## src/rtl/tia_write_sequencer_if.sv

```systemverilog
// Host/TIA-side bus of tia_write_sequencer: write-queue push port plus the 6507-style bus.
interface tia_write_sequencer_if;
  logic       in_valid;
  logic       in_ready;
  logic [7:0] in_delay;
  logic [5:0] in_addr;
  logic [7:0] in_data;
  logic       rdy;
  logic [5:0] a;
  logic [7:0] d;
  logic       rw;
  logic       phi2;
  logic       busy;
  logic       wr_done;

  modport master (
    output in_valid, in_delay, in_addr, in_data, rdy,
    input  in_ready, a, d, rw, phi2, busy, wr_done
  );

  modport slave (
    input  in_valid, in_delay, in_addr, in_data, rdy,
    output in_ready, a, d, rw, phi2, busy, wr_done
  );
endinterface

```

## src/rtl/tia_write_sequencer.sv

```systemverilog
// Replays queued, timed TIA register writes as a 6507 bus stand-in (one CPU cycle = 3 clk).
// Optional saturating write/stall counters: define TIA_WRITE_SEQUENCER_STATS_EN.
module tia_write_sequencer #(
  parameter int DEPTH = 16,
  parameter int AW    = 4
) (
  input  logic                 clk,
  input  logic                 reset,
  tia_write_sequencer_if.slave bus
`ifdef TIA_WRITE_SEQUENCER_STATS_EN
  ,
  output logic [15:0]          writes_issued,
  output logic [15:0]          stall_cycles
`endif
);
  typedef struct packed {
    logic [7:0] delay;
    logic [5:0] addr;
    logic [7:0] data;
  } entry_t;

  typedef enum logic [1:0] {S_IDLE, S_WAIT, S_WRITE} state_t;

  state_t        state;
  logic [1:0]    phase, phase_nxt;
  logic          boundary;
  logic [7:0]    cnt;
  logic [5:0]    addr_q, a_q;
  logic [7:0]    data_q, d_q;
  logic          rw_q, phi2_q, wr_done_q;

  entry_t        mem [DEPTH];
  logic [AW-1:0] wptr, rptr;
  logic [AW:0]   count;
  logic          full, empty, push, pop;
  entry_t        head;

  assign phase_nxt = (phase == 2'd2) ? 2'd0 : phase + 2'd1;
  assign boundary  = (phase == 2'd2);
  assign full      = (count == (AW+1)'(DEPTH));
  assign empty     = (count == '0);
  assign push      = bus.in_valid && !full;
  // WRITE ends at the boundary, so it pops like IDLE; occupancy is pre-push.
  assign pop       = boundary && (state != S_WAIT) && !empty;
  assign head      = mem[rptr];

  always_ff @(posedge clk) begin
    if (push) mem[wptr] <= {bus.in_delay, bus.in_addr, bus.in_data};
  end

  always_ff @(posedge clk) begin
    if (reset) begin
      wptr  <= '0;
      rptr  <= '0;
      count <= '0;
    end else begin
      if (push) wptr <= wptr + AW'(1);
      if (pop)  rptr <= rptr + AW'(1);
      count <= count + (AW+1)'(push) - (AW+1)'(pop);
    end
  end

  always_ff @(posedge clk) begin
    if (reset) begin
      state     <= S_IDLE;
      phase     <= 2'd0;
      cnt       <= '0;
      addr_q    <= '0;
      data_q    <= '0;
      a_q       <= '0;
      d_q       <= '0;
      rw_q      <= 1'b1;
      phi2_q    <= 1'b0;
      wr_done_q <= 1'b0;
    end else begin
      phase     <= phase_nxt;
      phi2_q    <= (phase_nxt != 2'd0);
      wr_done_q <= (state == S_WRITE) && (phase_nxt == 2'd2);
      if (boundary) begin
        case (state)
          S_WAIT: begin
            if (bus.rdy) begin
              if (cnt == 8'd1) begin
                state <= S_WRITE;
                a_q   <= addr_q;
                d_q   <= data_q;
                rw_q  <= 1'b0;
              end else begin
                cnt <= cnt - 8'd1;
              end
            end
          end
          default: begin
            if (empty) begin
              state <= S_IDLE;
              rw_q  <= 1'b1;
            end else if (head.delay == 8'd0 && bus.rdy) begin
              state <= S_WRITE;
              a_q   <= head.addr;
              d_q   <= head.data;
              rw_q  <= 1'b0;
            end else begin
              // A stalled zero-delay write parks as a one-cycle wait: it fires
              // at the first boundary that sees rdy high.
              state  <= S_WAIT;
              cnt    <= (head.delay == 8'd0) ? 8'd1 : head.delay;
              addr_q <= head.addr;
              data_q <= head.data;
              rw_q   <= 1'b1;
            end
          end
        endcase
      end
    end
  end

  assign bus.in_ready = !full;
  assign bus.busy     = !empty || (state != S_IDLE);
  assign bus.a        = a_q;
  assign bus.d        = d_q;
  assign bus.rw       = rw_q;
  assign bus.phi2     = phi2_q;
  assign bus.wr_done  = wr_done_q;

`ifdef TIA_WRITE_SEQUENCER_STATS_EN
  always_ff @(posedge clk) begin
    if (reset) begin
      writes_issued <= '0;
      stall_cycles  <= '0;
    end else begin
      if (wr_done_q && writes_issued != 16'hFFFF)
        writes_issued <= writes_issued + 16'd1;
      if (boundary && !bus.rdy && state != S_IDLE && stall_cycles != 16'hFFFF)
        stall_cycles <= stall_cycles + 16'd1;
    end
  end
`endif
endmodule

```

## src/flat_wrapper.sv

```systemverilog
// flat-port wrapper written by rule: the top's interface ports become plain ports
module tia_write_sequencer_flat 
#(
  parameter int DEPTH = 16,
  parameter int AW    = 4
)
  (clk, reset, bus_in_valid, bus_in_delay, bus_in_addr, bus_in_data, bus_rdy, bus_in_ready, bus_a, bus_d, bus_rw, bus_phi2, bus_busy, bus_wr_done);
  tia_write_sequencer_if bus_i ();
  input  logic clk;
  input  logic reset;
  input wire logic [$bits(bus_i.in_valid)-1:0] bus_in_valid;
  input wire logic [$bits(bus_i.in_delay)-1:0] bus_in_delay;
  input wire logic [$bits(bus_i.in_addr)-1:0] bus_in_addr;
  input wire logic [$bits(bus_i.in_data)-1:0] bus_in_data;
  input wire logic [$bits(bus_i.rdy)-1:0] bus_rdy;
  output wire logic [$bits(bus_i.in_ready)-1:0] bus_in_ready;
  output wire logic [$bits(bus_i.a)-1:0] bus_a;
  output wire logic [$bits(bus_i.d)-1:0] bus_d;
  output wire logic [$bits(bus_i.rw)-1:0] bus_rw;
  output wire logic [$bits(bus_i.phi2)-1:0] bus_phi2;
  output wire logic [$bits(bus_i.busy)-1:0] bus_busy;
  output wire logic [$bits(bus_i.wr_done)-1:0] bus_wr_done;
  assign bus_i.in_valid = bus_in_valid;
  assign bus_i.in_delay = bus_in_delay;
  assign bus_i.in_addr = bus_in_addr;
  assign bus_i.in_data = bus_in_data;
  assign bus_i.rdy = bus_rdy;
  assign bus_in_ready = bus_i.in_ready;
  assign bus_a = bus_i.a;
  assign bus_d = bus_i.d;
  assign bus_rw = bus_i.rw;
  assign bus_phi2 = bus_i.phi2;
  assign bus_busy = bus_i.busy;
  assign bus_wr_done = bus_i.wr_done;
  tia_write_sequencer #(.DEPTH(DEPTH), .AW(AW)) u_core (.clk(clk), .reset(reset), .bus(bus_i));
endmodule
```

## config.mk

```make
export PLATFORM = asap7
export DESIGN_NAME = tia_write_sequencer_flat
export DESIGN_NICKNAME = d
export VERILOG_FILES = /design/src/rtl/tia_write_sequencer_if.sv /design/src/rtl/tia_write_sequencer.sv /design/src/flat_wrapper.sv
export SDC_FILE = /design/constraint.sdc
export NUM_CORES = 1
export LEC_CHECK = 0
export ABC_CLOCK_PERIOD_IN_PS = 380
export BUFFER_PORTS_ARGS = -buffer_cell BUFx2_ASAP7_75t_R
export CAP_MARGIN = 20
export CORE_MARGIN = 1.2
export CORE_UTILIZATION = 60
export CORNER = BC
export CTS_CLUSTER_SIZE = 25
export DETAILED_ROUTE_END_ITERATION = 10
export GPL_TIMING_DRIVEN = 0
export HOLD_SLACK_MARGIN = 8.0
export PLACE_DENSITY = 0.9
export SYNTH_ARGS = -nofsm -noshare
export SYNTH_HDL_FRONTEND = slang
export SYNTH_SLANG_ARGS = --single-unit
```

## constraint.sdc

```tcl
# times in ps, capacitances in fF
create_clock -name clk -period 380 [get_ports clk]
set_input_delay 76 -clock clk [delete_from_list [all_inputs] [get_ports clk]]
set_output_delay 76 -clock clk [all_outputs]
set_load 1 [all_outputs]
```

## asap7_excerpts/config.mk

```make
# From asap7/config.mk (excerpt)
# The design's config.mk overrides what is set with ?=.
export DONT_USE_CELLS          = *x1p*_ASAP7* *xp*_ASAP7*
export DONT_USE_CELLS          += SDF* ICG*
export IO_PLACER_H             ?= M4
export IO_PLACER_V             ?= M5
export MIN_ROUTING_LAYER       ?= M2
export MIN_CLK_ROUTING_LAYER   ?= M4
export MAX_ROUTING_LAYER       ?= M7
```

## asap7_excerpts/tech.lef

```lef
# From asap7/lef/asap7_tech_1x_201209.lef (excerpt)
LAYER M1
  TYPE ROUTING ;
  DIRECTION VERTICAL ;
  PITCH 0.036 ;
  WIDTH 0.018 ;
END M1
LAYER M2
  TYPE ROUTING ;
  DIRECTION HORIZONTAL ;
  WIDTH 0.018 ;
  PITCH 0.045 0.036 ;
END M2
LAYER M3
  TYPE ROUTING ;
  DIRECTION VERTICAL ;
  PITCH 0.036 ;
  WIDTH 0.018 ;
END M3
LAYER M4
  TYPE ROUTING ;
  DIRECTION HORIZONTAL ;
  PITCH 0.048 ;
  WIDTH 0.024 ;
END M4
LAYER M5
  TYPE ROUTING ;
  DIRECTION VERTICAL ;
  PITCH 0.048 ;
  WIDTH 0.024 ;
END M5
LAYER M6
  TYPE ROUTING ;
  DIRECTION HORIZONTAL ;
  PITCH 0.064 ;
  WIDTH 0.032 ;
END M6
LAYER M7
  TYPE ROUTING ;
  DIRECTION VERTICAL ;
  PITCH 0.064 ;
  WIDTH 0.032 ;
  TYPE ROUTING ;
  DIRECTION VERTICAL ;
END M7
# From asap7/lef/asap7sc7p5t_28_R_1x_220121a.lef (excerpt)
SITE asap7sc7p5t
  CLASS CORE ;
  SIZE 0.054 BY 0.270 ;
END asap7sc7p5t
```

## asap7_excerpts/setRC.tcl

```tcl
# From asap7/setRC.tcl (excerpt)
# Resistance in kohm and capacitance in fF, per um of wire. Final timing uses extracted values instead.
set_layer_rc -layer M2 -resistance 4.62311E-02 -capacitance 1.84542E-01
set_layer_rc -layer M3 -resistance 3.63251E-02 -capacitance 1.53955E-01
set_layer_rc -layer M4 -resistance 2.03083E-02 -capacitance 1.89434E-01
set_layer_rc -layer M5 -resistance 1.93005E-02 -capacitance 1.71593E-01
set_layer_rc -layer M6 -resistance 1.18619E-02 -capacitance 1.76146E-01
set_layer_rc -layer M7 -resistance 1.25311E-02 -capacitance 1.47030E-01
set_wire_rc -signal -resistance 3.23151E-02 -capacitance 1.73323E-01
set_wire_rc -clock -resistance 5.13971E-02 -capacitance 1.44549E-01
```

## asap7_excerpts/cells.lib

```liberty
/* Parts of the Liberty data used for synthesis and timing (excerpt, values as in the source).
   Cells: for some kinds of gate, the type with the most total area after synthesis of the first
   run. It also covers part of the worst setup path after synthesis of the first run. Some of that
   path's arcs have their delay table, in full. The other tables are samples, cut to their first
   index points. All files have the units and conditions of the first. Everything else is left out.
   */
/* asap7/lib/NLDM/asap7sc7p5t_AO_RVT_FF_nldm_211120.lib.gz */
library (asap7sc7p5t_AO_RVT_FF_nldm_211120) {
  delay_model : table_lookup;
  capacitive_load_unit (1,ff);
  leakage_power_unit : "1pW";
  time_unit : "1ps";
  voltage_unit : "1V";
  nom_temperature : 0;
  nom_voltage : 0.77;
  operating_conditions (PVT_0P77V_0C) {
    process : 1;
    temperature : 0;
    voltage : 0.77;
  }
  power_lut_template (power_template_7x7_x1) {
    variable_1 : input_transition_time;
    variable_2 : total_output_net_capacitance;
  }
  cell (AO21x1_ASAP7_75t_R) {
    area : 0.08748;
    leakage_power () {
      value : 82.0151;
    }
    pin (Y) {
      direction : output;
      function : "(A1 * A2) + (B)";
      internal_power () {
        related_pin : "B";
        when : "(!A1 * !A2)";
        rise_power (power_template_7x7_x1) {
          index_1 ("5, 10");
          index_2 ("0.72, 1.44, 2.88");
          values ( \
            "0.124563, 0.130423, 0.135505", \
            "0.118582, 0.123404, 0.128664" \
          );
        }
      }
    }
    pin (A1) {
      direction : input;
      capacitance : 0.620008;
    }
    pin (A2) {
      direction : input;
      capacitance : 0.634173;
    }
    pin (B) {
      direction : input;
      capacitance : 0.634463;
    }
  }
}
/* asap7/lib/NLDM/asap7sc7p5t_INVBUF_RVT_FF_nldm_220122.lib.gz */
library (asap7sc7p5t_INVBUF_RVT_FF_nldm_211120) {
  cell (BUFx2_ASAP7_75t_R) {
    area : 0.0729;
    leakage_power () {
      value : 86.9786;
    }
    pin (Y) {
      direction : output;
      function : "A";
    }
    pin (A) {
      direction : input;
      capacitance : 0.577042;
    }
  }
}
/* asap7/lib/NLDM/asap7sc7p5t_OA_RVT_FF_nldm_211120.lib.gz */
library (asap7sc7p5t_OA_RVT_FF_nldm_211120) {
  cell (OA211x2_ASAP7_75t_R) {
    area : 0.11664;
    leakage_power () {
      value : 109.87;
    }
    pin (Y) {
      direction : output;
      function : "(A1 * B * C) + (A2 * B * C)";
    }
    pin (A1) {
      direction : input;
      capacitance : 0.541166;
    }
    pin (A2) {
      direction : input;
      capacitance : 0.570419;
    }
    pin (B) {
      direction : input;
      capacitance : 0.437017;
    }
    pin (C) {
      direction : input;
      capacitance : 0.447261;
    }
  }
}
/* asap7/lib/NLDM/asap7sc7p5t_SIMPLE_RVT_FF_nldm_211120.lib.gz */
library (asap7sc7p5t_SIMPLE_RVT_FF_nldm_250407) {
  lu_table_template (delay_template_7x7) {
    variable_1 : input_net_transition;
    variable_2 : total_output_net_capacitance;
  }
  cell (AND4x1_ASAP7_75t_R) {
    area : 0.10206;
    pin (Y) {
      direction : output;
      function : "(A * B * C * D)";
      timing () {
        related_pin : "D";
        timing_sense : positive_unate;
        timing_type : combinational;
        cell_rise (delay_template_7x7) {
          index_1 ("5, 10, 20, 40, 80, 160, 320");
          index_2 ("0.72, 1.44, 2.88, 5.76, 11.52, 23.04, 46.08");
          values ( \
            "21.5407, 24.4278, 29.2699, 37.665, 53.196, 83.5155, 143.911", \
            "22.1376, 25.022, 29.858, 38.2563, 53.791, 84.1086, 144.489", \
            "23.1777, 26.0617, 30.894, 39.2961, 54.8279, 85.1505, 145.556", \
            "24.6138, 27.5692, 32.4811, 40.9674, 56.5559, 86.8762, 147.269", \
            "26.7493, 29.7651, 34.758, 43.3363, 59.0565, 89.5232, 149.919", \
            "29.9204, 33.1069, 38.3001, 47.0652, 62.9146, 93.4259, 153.977", \
            "34.1975, 37.717, 43.3561, 52.6223, 68.9572, 99.7136, 160.329" \
          );
        }
      }
    }
    pin (A) {
      direction : input;
      capacitance : 0.65759;
    }
    pin (B) {
      direction : input;
      capacitance : 0.613859;
    }
    pin (C) {
      direction : input;
      capacitance : 0.612111;
    }
    pin (D) {
      direction : input;
      capacitance : 0.630056;
    }
  }
  cell (NAND2x1_ASAP7_75t_R) {
    area : 0.08748;
    pin (Y) {
      direction : output;
      function : "(!A) + (!B)";
      timing () {
        related_pin : "B";
        timing_sense : negative_unate;
        timing_type : combinational;
        cell_rise (delay_template_7x7) {
          index_1 ("5, 10, 20, 40, 80, 160, 320");
          index_2 ("0.72, 1.44, 2.88, 5.76, 11.52, 23.04, 46.08");
          values ( \
            "6.22961, 8.31209, 12.2772, 19.9626, 35.14, 65.3641, 125.764", \
            "7.80387, 9.91639, 13.8902, 21.6295, 36.8554, 67.1283, 127.512", \
            "10.0462, 12.84, 17.2648, 25.0184, 40.2995, 70.6058, 131.058", \
            "13.3297, 16.99, 22.7989, 31.8865, 47.2529, 77.6117, 138.115", \
            "18.2496, 23.0692, 30.6842, 42.7136, 61.0688, 91.7357, 152.261", \
            "25.8527, 32.0535, 42.1948, 58.0262, 82.2779, 119.461, 180.477", \
            "38.1517, 46.3585, 59.5284, 80.5217, 112.785, 161.697, 236.168" \
          );
        }
      }
    }
    pin (A) {
      direction : input;
      capacitance : 1.07898;
    }
    pin (B) {
      direction : input;
      capacitance : 1.08055;
    }
  }
  cell (NOR2x1_ASAP7_75t_R) {
    area : 0.08748;
    cell_leakage_power : 45.8729;
    leakage_power () {
      value : 45.8729;
    }
    pin (Y) {
      direction : output;
      function : "(!A * !B)";
    }
    pin (A) {
      direction : input;
      capacitance : 1.08944;
    }
    pin (B) {
      direction : input;
      capacitance : 1.10419;
    }
  }
  cell (XNOR2x2_ASAP7_75t_R) {
    area : 0.16038;
    pin (Y) {
      direction : output;
      function : "(A * B) + (!A * !B)";
      timing () {
        related_pin : "B";
        timing_sense : non_unate;
        timing_type : combinational;
        cell_rise (delay_template_7x7) {
          index_1 ("5, 10, 20, 40, 80, 160, 320");
          index_2 ("1.44, 2.88, 5.76, 11.52, 23.04, 46.08, 92.16");
          values ( \
            "20.2804, 22.5535, 26.6155, 34.3538, 49.5949, 79.9903, 140.713", \
            "21.748, 24.0141, 28.081, 35.8203, 51.0566, 81.4498, 142.173", \
            "24.3823, 26.647, 30.717, 38.4573, 53.7024, 84.1071, 144.818", \
            "27.984, 30.251, 34.3231, 42.0639, 57.2969, 87.6904, 148.423", \
            "33.1852, 35.4639, 39.5367, 47.2814, 62.5536, 92.9038, 153.617", \
            "40.6356, 42.9341, 47.0218, 54.7773, 70.0252, 100.459, 161.107", \
            "51.6216, 53.9281, 58.0407, 65.8239, 81.1063, 111.496, 172.279" \
          );
        }
      }
    }
    pin (A) {
      direction : input;
      capacitance : 1.08224;
    }
    pin (B) {
      direction : input;
      capacitance : 1.01434;
    }
  }
}
/* asap7/lib/NLDM/asap7sc7p5t_SEQ_RVT_FF_nldm_220123.lib */
library (asap7sc7p5t_SEQ_RVT_FF_nldm_220123) {
  power_lut_template (passive_power_template_7x1) {
    variable_1 : input_transition_time;
  }
  cell (DFFHQNx1_ASAP7_75t_R) {
    area : 0.2916;
    leakage_power () {
      value : 150.698;
    }
    pin (QN) {
      direction : output;
      function : "IQN";
    }
    pin (CLK) {
      direction : input;
      capacitance : 0.52201;
      internal_power () {
        when : "(!D * !QN)";
        fall_power (passive_power_template_7x1) {
          index_1 ("5, 10, 20");
          values ( \
            "0.729938, 0.724046, 0.718802" \
          );
        }
      }
    }
    pin (D) {
      direction : input;
      capacitance : 0.62135;
    }
    ff (IQN,IQNN) {
      clocked_on : "CLK";
      next_state : "!D";
    }
  }
}
```

Word-level counts from Yosys, hierarchy flattened

Memories as Yosys holds them, arrays and structs flattened. A register that Yosys moved wholly into a read port is not among the register bits.
Index checks and enable logic that the tools add are counted.

Equality and inequality tests: 12
Muxes and demuxes: 31
Add/sub/neg operators: 6
Reductions and logical operators: 17
Bitwise logic cells: 3

Operators by type and width:

| cell                                                                   | count |
|---|---|
| 8-bit two-way mux                                                      | 11 |
| 6-bit two-way mux                                                      | 5 |
| 2-bit two-way mux                                                      | 6 |
| 5-bit AND reduction                                                    | 2 |
| 4-bit by 1-bit adder with 4-bit output (second input constant)         | 2 |
| 8-bit by 1-bit equality test with 1-bit output (second input constant) | 1 |
| 8-bit logical NOT                                                      | 1 |
| 4-bit two-way mux                                                      | 2 |
| 2-bit != test (second input constant)                                  | 4 |
| 8-bit by 1-bit subtractor with 8-bit output (second input constant)    | 1 |
| 1-bit two-way mux                                                      | 7 |
| 2-bit equality test (second input constant)                            | 3 |
| 2-bit nonzero test                                                     | 3 |
| 5-bit by 1-bit adder with 5-bit output                                 | 1 |
| 5-bit equality test (second input constant)                            | 1 |
| 1-bit logical AND                                                      | 5 |
| 5-bit logical NOT                                                      | 1 |
| 5-bit by 1-bit subtractor with 5-bit output                            | 1 |
| 2-bit by 1-bit != test with 1-bit output (second input constant)       | 2 |
| 4-bit AND reduction                                                    | 1 |
| 1-bit NOT                                                              | 3 |
| 3-bit AND reduction                                                    | 1 |
| 2-bit by 1-bit adder with 2-bit output (second input constant)         | 1 |
| 2-bit by 1-bit equality test with 1-bit output (second input constant) | 1 |
| other kinds (2)                                                        | 3 |

Input bits: 26
Register bits: 56
Bits in writable memories: 352
Memories kept: 1
Output and inout port bits: 19

Memory list:

| name       | words | width | rd ports | clocked after Yosys merged registers in | wr ports | RTL line                  | text |
|---|---|---|---|---|---|---|---|
| u_core.mem | 16    | 22    | 1        | 1                                       | 1        | tia_write_sequencer.sv:32 | `entry_t mem [DEPTH];` |

Depth between registers and ports, before layout

Gate-level depths: netlist of the first run.

Word-level depth: 5
Gate-level depth with buffers: 14
Mapped depth without buffers: 12

Least setup slack after synthesis of the first run

OpenSTA, ideal clock, no wires.

Path kind: register -> register
From: register u_core.count[1]
To: register u_core.count[4]
Required time: 365.0 ps
Arrival: 280.4 ps
Setup slack: 84.6 ps
Cell stages (with the launch flop): 14
Period minus slack after synthesis: 295.4 ps
Path buffers: 1
Path through: DFFHQNx1 > AND4x1 > NAND2x1 > AND3x1 > BUFx2 > NAND2x1 > OA21x2 > NOR2x1 > FAx1 > AND4x1 > INVx1 > AND2x2 > XNOR2x2 > AND2x2

Cells in the longest elaborated chain, start to end: 5

RTL lines:

| element                                         | RTL line                  | text |
|---|---|---|
| start: declaration                              | tia_write_sequencer.sv:34 | `logic [AW:0] count;` |
| start signal: assignment                        | tia_write_sequencer.sv:59 | `count <= count + (AW+1)'(push) - (AW+1)'(pop);` |
| 5-bit equality test                             | tia_write_sequencer.sv:40 | `assign full = (count == (AW+1)'(DEPTH));` |
| 1-bit logical NOT                               | tia_write_sequencer.sv:42 | `assign push = bus.in_valid && !full;` |
| 1-bit logical AND                               | tia_write_sequencer.sv:42 |  |
| 5-bit by 1-bit adder with 5-bit output          | tia_write_sequencer.sv:59 |  |
| 5-bit by 1-bit subtractor with 5-bit output (*) | tia_write_sequencer.sv:59 |  |

Every way passes the cells marked *; elsewhere a longest branch is shown, timed or not.
A chain may end at the register's enable or synchronous reset.

Use of the excerpt's cells after synthesis of the first run

Instances and area:

| cell                          | count | area of all instances (µm²) |
|---|---|---|
| DFFHQNx1                      | 412   | 120.139 |
| AO21x1                        | 437   | 38.229 |
| NOR2x1                        | 388   | 33.942 |
| OA211x2                       | 160   | 18.662 |
| BUFx2                         | 172   | 12.539 |
| NAND2x1                       | 132   | 11.547 |
| XNOR2x2                       | 9     | 1.443 |
| AND4x1                        | 13    | 1.327 |
| types not in the excerpt (27) | 526   | 44.542 |
| total                         | 2,249 | 282.371 |

Slew, load and delay along the worst setup path after synthesis of the first run

OpenSTA, ideal clock, no wires.

Path kind: register -> register
Clock arrival at the launching flip-flop: 0.0 ps

Arc by arc:

| cell     | arc       | edge in and out | input transition (ps) | load capacitance (fF) | cell delay (ps) |
|---|---|---|---|---|---|
| DFFHQNx1 | CLK to QN | rise to rise    | 0.0                   | 6.25                  | 51.5 |
| AND4x1   | C to Y    | rise to rise    | 44.8                  | 2.79                  | 33.6 |
| NAND2x1  | B to Y    | rise to fall    | 23.1                  | 1.88                  | 11.6 |
| AND3x1   | A to Y    | fall to fall    | 15.1                  | 0.58                  | 12.7 |
| BUFx2    | A to Y    | fall to fall    | 5.9                   | 6.08                  | 20.1 |
| NAND2x1  | B to Y    | fall to rise    | 18.0                  | 2.29                  | 14.8 |
| OA21x2   | B to Y    | rise to rise    | 22.1                  | 2.12                  | 20.4 |
| NOR2x1   | B to Y    | rise to fall    | 11.0                  | 2.24                  | 11.3 |
| FAx1     | B to CON  | fall to rise    | 18.3                  | 2.26                  | 27.0 |
| AND4x1   | D to Y    | rise to rise    | 44.6                  | 0.68                  | 24.7 |
| INVx1    | A to Y    | rise to fall    | 10.9                  | 0.55                  | 5.6 |
| AND2x2   | A to Y    | fall to fall    | 6.0                   | 0.92                  | 14.3 |
| XNOR2x2  | B to Y    | fall to rise    | 6.0                   | 0.58                  | 19.2 |
| AND2x2   | B to Y    | rise to rise    | 6.5                   | 0.62                  | 13.6 |

Arrival: 280.4 ps
Required time: 365.0 ps
Setup slack: 84.6 ps

==> impl_metrics.tcl, run 1 <==
set metrics [dict create \
    viasPerCell 8.01 \
    arrival_ps 389 \
    p_int_mw 3.47 \
    initial_utilization 0.613 \
    drc 0 \
    synthArstFlopShare 0 \
    stdcell_count 2489 \
    top_level_ports 45 \
    synth.area.top_cells "DFFHQNx1, AO21x1, NOR2x1, OA211x2, BUFx2" \
    core_area_um2 461 \
    h-tree-depth 1 \
    cts_setup_buffers 0 \
    fin_skew_ps 8.47 \
    dr_wl_m4_um 1060 \
    max_cap_violations 0 \
    synthCells 2249 \
    grtUsageTotal 0.127 \
    yosys_warnings 1 \
    cts_tree "built" \
    synth_seq_area_share 0.425 \
    syn_area_per_cell_um2 0.126 \
    min_period_ps 334 \
    portBuffers 43 \
    layout_commonest_cell "AO21x1" \
    seqPwrFrac 0.478 \
    grt_max_degree 26 \
    row_count 79 \
    yosysUniqueCellTypes 35 \
    finalHoldViolCount 0 \
    ys_seq_elements 412 \
    peakVddDrop_mv 10.4 \
    overflow 0 \
    grt_pass1_vias 18100 \
    dp_hpwl_um 4670 \
    worst_pin_slew_ps 66.6 \
    wl_m3_um 3050 \
    cts_buffers 22 \
    synth.top_cell.area_share 0.425 \
    power_frac_comb 0.259 \
    drt_wl_total_um 6300 \
    die_y_um 24.1 \
    drt_iter0_drc 548 \
    whs_ps 21.8 \
    setup_viol 0 \
    clkPwrFrac 0.263 \
    p_sw_mw 1.35 \
    clk_pin_slew_worst_paths_ps 18 \
    clock-sinks 412 \
    postRouteAntennaNets 0 \
    fin_area_um2 300 \
    finalSetupTns_ps 0 \
    dr.pass1.iters 4 \
    finalNetCount 2343 \
    antenna_cells 0 \
    dpl_cell_area_um2 290 \
    status "finished clean" \
    grt_pass1_wl_um 9620 \
    fmax_mhz 3000 \
    cts-root-buf "BUFx8" \
    drive_gt1_frac 0.239 \
    post-route-period-util 0.878 \
    postCtsHoldBufs 0 \
    p_leak_nw 201 \
    fillers 2182 \
    rsz0062_at_grt "false" \
    cp-end-kind "flop" \
    ys.flop_type "DFFHQNx1" \
    min_path_type "input port to flop" \
    critPathLaunchType "flop" \
    p_per_area_nw_per_um2 16100 \
    synth_fp_nets 2276 \
    slew_headroom 0.792 \
    required_ps 435 \
    dp.cells 2450 \
    final_max_slew_viol_count 0 \
    netlist_area_um2 282 \
    ctsResizeCount 0 \
    avgRoutedWirePerCell_um 2.53 \
    final_cell_mix "AO21x1, DFFHQNx1, NOR2x1" \
    path_class "flop to flop" \
    p_sw_frac 0.279 \
    synthToLayoutAreaGrowth_pct 6.26 \
    gp_congestion 0.621 \
    die_w_um 24.1 \
    clockBufferDepth 3 \
    wl_m2_um 2080 \
    cp_max_fo 10 \
    insertion_delay_ps 74 \
    die_area_um2 580 \
    synth_top_cell_by_area "DFFHQNx1" \
    vias 19900 \
]
logic make-up after synthesis:
group	count (synthesis)	share of synthesized area
xor+xnor	10	0.00568
simple gates	788	0.248
flops	412	0.425
fa+ha+maj	1	0.000723
buf+inv	356	0.0770
compound gates	682	0.243
synthesized netlist by cell type, types with 13 or more instances:
cell / count
AND2x2: 81
AND3x1: 61
AND4x1: 13
AO21x1: 437
AO22x1: 22
AOI211x1: 16
BUFx2: 172
BUFx3: 13
DFFHQNx1: 412
INVx1: 163
NAND2x1: 132
NOR2x1: 388
OA211x2: 160
OA21x2: 18
OR3x1: 87
power by group through the flow:
stage / Sequential [mW] / Combinational [mW] / Clock (mW)
4_1_cts: 2.31 / 1.24 / 1.26
6_report: 2.30 / 1.25 / 1.27
3_3_place_gp: 2.36 / 1.22 / 0
3_5_place_dp: 2.36 / 1.23 / 0
2_1_floorplan: 2.34 / 1.09 / 0
5_1_grt: 2.31 / 1.30 / 1.30
flip-flops by register name (all words and copies together) (netlist names), 2 cells and up, named ones only:
signal and cells:
u_core.mem 352, u_core.bus.d 8, u_core.cnt 8, u_core.data_q 8, u_core.addr_q 6, u_core.bus.a 6, u_core.count 5, u_core.rptr 4
u_core.wptr 4, u_core.phase 2, u_core.state 2
path summary, 6_finish.rpt:
path	startpoint	endpoint	slack (ps)	cells after the start
worst max-delay path	flop	u_core.addr_q[3]$_SDFFE_PP0P_	46	11
worst min-delay path	bus_in_data[7]	u_core.mem[15][7]$_DFFE_PP_	22	2
worst max register to register	flop	u_core.addr_q[3]$_SDFFE_PP0P_	46	11
worst min register to register	u_core.phase[0]$_SDFF_PP0_	u_core.phase[0]$_SDFF_PP0_	38	1
layout make-up:
class / count / area (um^2) / area share
multi-input combinational: 1481 / 140 / 0.468
inverter: 165 / 7.29 / 0.0243
tap: 158 / 4.61 / 0.0154
clock buffer: 35 / 9.03 / 0.0301
timing repair buffer: 43 / 3.13 / 0.0104
clock inverter: 4 / 0.919 / 0.00306
buffer: 191 / 14.5 / 0.0482
sequential: 412 / 120 / 0.400
metrics by stage:
step | power, mW | worst slack (ps) | utilization
floorplan | 3.43 | 84.6 | -
global placement | 3.57 | 55.5 | 0.630
detailed placement | 3.59 | 53.7 | 0.630
CTS | 4.80 | 54.7 | 0.651
global route | 4.92 | 42.3 | 0.651
finish | 4.82 | 46.2 | 0.651
critical path: stages (launching register included):
cell      delay [ps]
DFFHQNx1          56
INVx1             24
AND2x2            23
BUFx3             22
AO22x1            28
NOR3x1            13
OR4x1             27
OR4x1             35
BUFx6f            20
BUFx3             20
OA211x2           26
AOI211x1          11
per-layer routing:
metal	vias to the layer above	global-route usage	share of wire
M1	7641	-	-
M2	10600	0.295	0.33
M3	1541	0.262	0.48
M4	109	0.0415	0.17
M5	5	0.0176	0.016
M6	0	0	0.00032
M7	-	0	0
No activity file was read; power rests on OpenSTA's default activity.
==> run 2: changes to the inputs <==
==> constraint.sdc (replaced) <==
# times in ps, capacitances in fF
create_clock -name clk -period 380 [get_ports clk]
set_input_delay 38 -clock clk [delete_from_list [all_inputs] [get_ports clk]]
set_output_delay 38 -clock clk [all_outputs]
set_load 1 [all_outputs]
==> run 2 against run 1 <==
Compared with the run above: cell area is 1.5% higher; count of clock-buffer cells in the layout stayed put; die area is the same; via count grew 1.6%; critical path depth stayed put; global-route usage is 0.29 points higher; sequential share of layout area fell by 0.60 points; register-to-register slack hardly changed; clock skew is 0.84 ps higher; first-iteration DRC count fell by 8.0%; fmax is essentially flat; critical endpoint unchanged.
==> impl_metrics.tcl, run 2 (same netlist as run 1, synthesis figures left out) <==
set metrics [dict create \
    portBuffers 43 \
    p_per_area_nw_per_um2 15900 \
    top_level_ports 45 \
    dp_hpwl_um 4670 \
    cp_cell_sequence "INVx1 > AND2x2 > BUFx3 > AO22x1 > NOR3x1 > OR4x1 > OR4x1 > BUFx6f > BUFx3 > OA211x2 > AOI211x1" \
    drive_gt1_frac 0.259 \
    overflow 0 \
    max_cap_violations 0 \
    dpl_cell_area_um2 290 \
    grt_pass1_wl_um 9820 \
    antenna_cells 0 \
    min_period_ps 334 \
    worst_pin_slew_ps 67.0 \
    setup_viol 0 \
    grtUsageTotal 0.130 \
    crit_family "simple AND/OR/NAND/NOR gates" \
    multi_input_area_um2 140 \
    peakVddDrop_mv 10.4 \
    min-delay-start "bus_in_delay[4]" \
    core_area_um2 461 \
    fin_area_um2 305 \
    vias 20300 \
    wl_m3_um 3120 \
    cts-root-buf "BUFx8" \
    whs_ps 10.7 \
    finalHoldViolCount 0 \
    post-route-period-util 0.879 \
    min_path_type "input port to flop" \
    ff_latch_area_um2 120 \
    slowest_delay_ps 57 \
    drt_wl_total_um 6440 \
    grt_max_degree 26 \
    p_total_mw 4.84 \
    largest_reg_flops 352 \
    row_count 79 \
    die_w_um 24.1 \
    status "finished clean" \
    cts_buffers 22 \
    grt_pass1_vias 18300 \
    synthToLayoutAreaGrowth_pct 7.89 \
    dr_wl_m4_um 1090 \
    required_ps 434 \
    final_cell_mix "AO21x1, DFFHQNx1, NOR2x1" \
    wl_m2_um 2140 \
    drt_iter0_drc 504 \
    drc 0 \
    arrival_ps 389 \
    cts_tree "built" \
    cp.buffers_inverters 4 \
    finalNetCount 2406 \
    cp-end-kind "flop" \
    avgRoutedWirePerCell_um 2.52 \
    layout_commonest_cell "AO21x1" \
    fmax_mhz 2990 \
    ctsResizeCount 0 \
    slew_headroom 0.791 \
    viasPerCell 7.94 \
    die_y_um 24.1 \
    final_max_slew_viol_count 0 \
    h-tree-depth 1 \
    gp_congestion 0.621 \
    cp_max_fo 10 \
    critPathSlowestCell "DFFHQNx1" \
    rsz0062_at_grt "false" \
    finalSetupTns_ps 0 \
    insertion_delay_ps 74 \
    clockBufferDepth 3 \
    fillers 2155 \
    postRouteAntennaNets 0 \
    clk_pin_slew_worst_paths_ps 16 \
    die_area_um2 580 \
    fin_skew_ps 9.31 \
    clock-sinks 412 \
    dr.pass1.iters 4 \
    initial_utilization 0.613 \
    critPathLaunchType "flop" \
    p_leak_nw 205 \
    path_class "flop to flop" \
    max_flop_register "u_core.mem" \
]
-- run 2: cell type report --
type / count / area share
repair buffers: 106 / 0.0254
plain buffers: 191 / 0.0475
well taps: 158 / 0.0151
inverters: 165 / 0.0239
clock buffers: 35 / 0.0296
clock inverters: 4 / 0.00302
flip-flops and latches: 412 / 0.394
multi-input cells: 1481 / 0.461
-- run 2: report_power, final --
part | switching (mW) | internal [mW] | leakage [nW]
Sequential | 0.206 | 2.10 | 56.3
Clock | 0.592 | 0.676 | 9.35
Combinational | 0.556 | 0.710 | 139
Total | 1.35 | 3.48 | 205
-- run 2: worst reg2reg max path, stage by stage, from the launching register on --
cell	delay (ps)
DFFHQNx1	57
INVx1	27
AND2x2	24
BUFx3	23
AO22x1	28
NOR3x1	14
OR4x1	27
OR4x1	36
BUFx6f	21
BUFx3	21
OA211x2	28
AOI211x1	11
-- run 2: worst paths after layout --
kind | depth (start not counted) | to | slack [ps]
max | 11 | u_core.addr_q[3]$_SDFFE_PP0P_ | 46
max reg2reg | 11 | u_core.addr_q[3]$_SDFFE_PP0P_ | 46
min | 4 | u_core.mem[2][18]$_DFFE_PP_ | 11
min reg2reg | 1 | u_core.phase[0]$_SDFF_PP0_ | 38
-- run 2: what timing repair did --
item,CTS,global route
hold endpoints to repair,142,6
hold buffers,59,4
setup buffers,0,0
-- run 2: routing by layer --
layer  GRT usage  part of all wire  vias up
M1             -                 -     7767
M2         0.303              0.33    10800
M5        0.0166             0.016        0
M6             0                 0        0
M3         0.269              0.48     1561
M7             0                 0        -
M4        0.0421              0.17      109
-- run 2: stage by stage --
stage | utilization | std cells | setup WS (ps)
floorplan | - | 2249 | 84.6
global placement | 0.630 | 2450 | 55.5
detailed placement | 0.630 | 2450 | 53.7
CTS | 0.661 | 2548 | 54.7
global route | 0.661 | 2552 | 42.3
finish | 0.661 | 2552 | 45.9
==> run 3: changes to the inputs <==
Settings changed: CORE_ASPECT_RATIO from default to 0.6, CTS_CLUSTER_SIZE 25 to default.
==> run 3 against run 2 <==
Compared with the run above: first-iteration DRC count increased by 11%; non-clock buffer count fell by 16; sequential cell count is the same; worst setup slack worse by 1.1 ps; clock power decreased by 15%; critical path type unchanged; highest routed layer is now M6.
==> impl_metrics.tcl, run 3 (same netlist as run 1, synthesis figures left out) <==
set metrics [dict create \
    drc 0 \
    power_frac_comb 0.276 \
    fmax_mhz 2980 \
    p_sw_mw 1.35 \
    status "finished clean" \
    layout_commonest_cell "AO21x1" \
    die_y_um 19.2 \
    p_int_mw 3.32 \
    finalSetupTns_ps 0 \
    portBuffers 43 \
    overflow 0 \
    clock-sinks 412 \
    core_area_um2 460 \
    worst_pin_slew_ps 73.9 \
    drive_gt1_frac 0.252 \
    fin_util 0.654 \
    p_sw_frac 0.289 \
    dp_hpwl_um 5100 \
    insertion_delay_ps 74 \
    initial_utilization 0.614 \
    row_count 61 \
    cp_max_fo 10 \
    p_total_mw 4.67 \
    avgRoutedWirePerCell_um 2.74 \
    h-tree-depth 1 \
    top_level_ports 45 \
    peakVddDrop_mv 7.37 \
    dr.pass1.iters 4 \
    cts_tree "built" \
    grt_pass1_wl_um 10200 \
    die_area_um2 584 \
    drt_iter0_drc 559 \
    clk_pin_slew_worst_paths_ps 18 \
    arrival_ps 397 \
    finalHoldViolCount 0 \
    ctsResizeCount 0 \
    cts_buffers 19 \
    grtUsageTotal 0.138 \
    final_max_slew_viol_count 0 \
    max_cap_violations 0 \
    finalNetCount 2387 \
    gp_congestion 0.632 \
    path_class "flop to flop" \
    required_ps 442 \
    clockBufferDepth 3 \
    min_period_ps 335 \
    viasPerCell 8.25 \
    final_cell_mix "AO21x1, DFFHQNx1, NOR2x1" \
    r2r_setup_slack_ps 45 \
    grt_pass1_vias 18200 \
    drt_wl_total_um 6910 \
    critPathLaunchType "flop" \
    cts_setup_buffers 0 \
    grt_max_degree 30 \
    post-route-period-util 0.882 \
    rsz0062_at_grt "false" \
    clkPwrFrac 0.232 \
    slew_headroom 0.769 \
    largest_reg_flops 352 \
    cp-end-kind "flop" \
    postRouteAntennaNets 0 \
    antenna_cells 0 \
    max_flop_register "u_core.mem" \
    postCtsHoldBufs 47 \
    synthToLayoutAreaGrowth_pct 6.54 \
    vias 20800 \
    die_w_um 30.4 \
    p_per_area_nw_per_um2 15500 \
    min_path_type "input port to flop" \
    setup_viol 0 \
    fin_skew_ps 9.54 \
    seqPwrFrac 0.493 \
    cts-root-buf "BUFx8" \
    p_leak_nw 201 \
]
==> run 3: metrics by stage <==
step	worst slack, ps	hold WS [ps]	std cells	area, um^2
after global placement	54.4	37.4	2445	290
after detailed placement	52.9	38.5	2445	290
final	44.9	10.4	2525	301
after global routing	39.2	11.4	2525	301
after floorplan	84.6	36.5	2249	282
after CTS	55.6	9.62	2525	301
==> run 3: power groups by stage <==
stage | sequential, mW | combinational [mW] | clock [mW]
floorplan | 2.34 | 1.09 | 0
global placement | 2.36 | 1.23 | 0
detailed placement | 2.36 | 1.25 | 0
CTS | 2.30 | 1.27 | 1.07
global route | 2.31 | 1.34 | 1.11
finish | 2.30 | 1.29 | 1.08
==> run 3: cell type report <==
| type | count | area [um^2] |
|---|---|---|
| well taps | 153 | 4.46 |
| clock buffers | 28 | 6.97 |
| fillers | 2225 | 159 |
| multi-input cells | 1481 | 140 |
| flip-flops and latches | 412 | 120 |
| plain buffers | 191 | 14.5 |
| clock inverters | 5 | 0.481 |
| repair buffers | 90 | 6.56 |
| inverters | 165 | 7.29 |
==> run 3: per-layer routing <==
metal  GRT usage  vias up  routed length [um]
M7      0.000195        -                   0
M6       0.00527        0                  28
M2         0.353    11000                2390
M5        0.0123       14                  89
M4        0.0745      107                1610
M1             -     7726                   -
M3         0.237     2034                2800
==> run 3: final timing paths <==
check	cells past startpoint	endpoint	from
min reg2reg	1	u_core.phase[0]$_SDFF_PP0_	u_core.phase[0]$_SDFF_PP0_
max	11	u_core.bus.a[3]$_SDFFE_PP0P_	flop
min	4	u_core.mem[15][20]$_DFFE_PP_	bus_in_delay[6]
max reg2reg	11	u_core.bus.a[3]$_SDFFE_PP0P_	flop
==> run 3: critical path, cell delays in order (launching register included) <==
cell      delay (ps)
DFFHQNx1          58
INVx1             24
AND2x2            23
BUFx3             22
AO22x1            29
NOR3x1            15
OR4x1             28
OR4x1             36
BUFx6f            20
OAI21x1           21
BUFx3             25
AO21x1            16
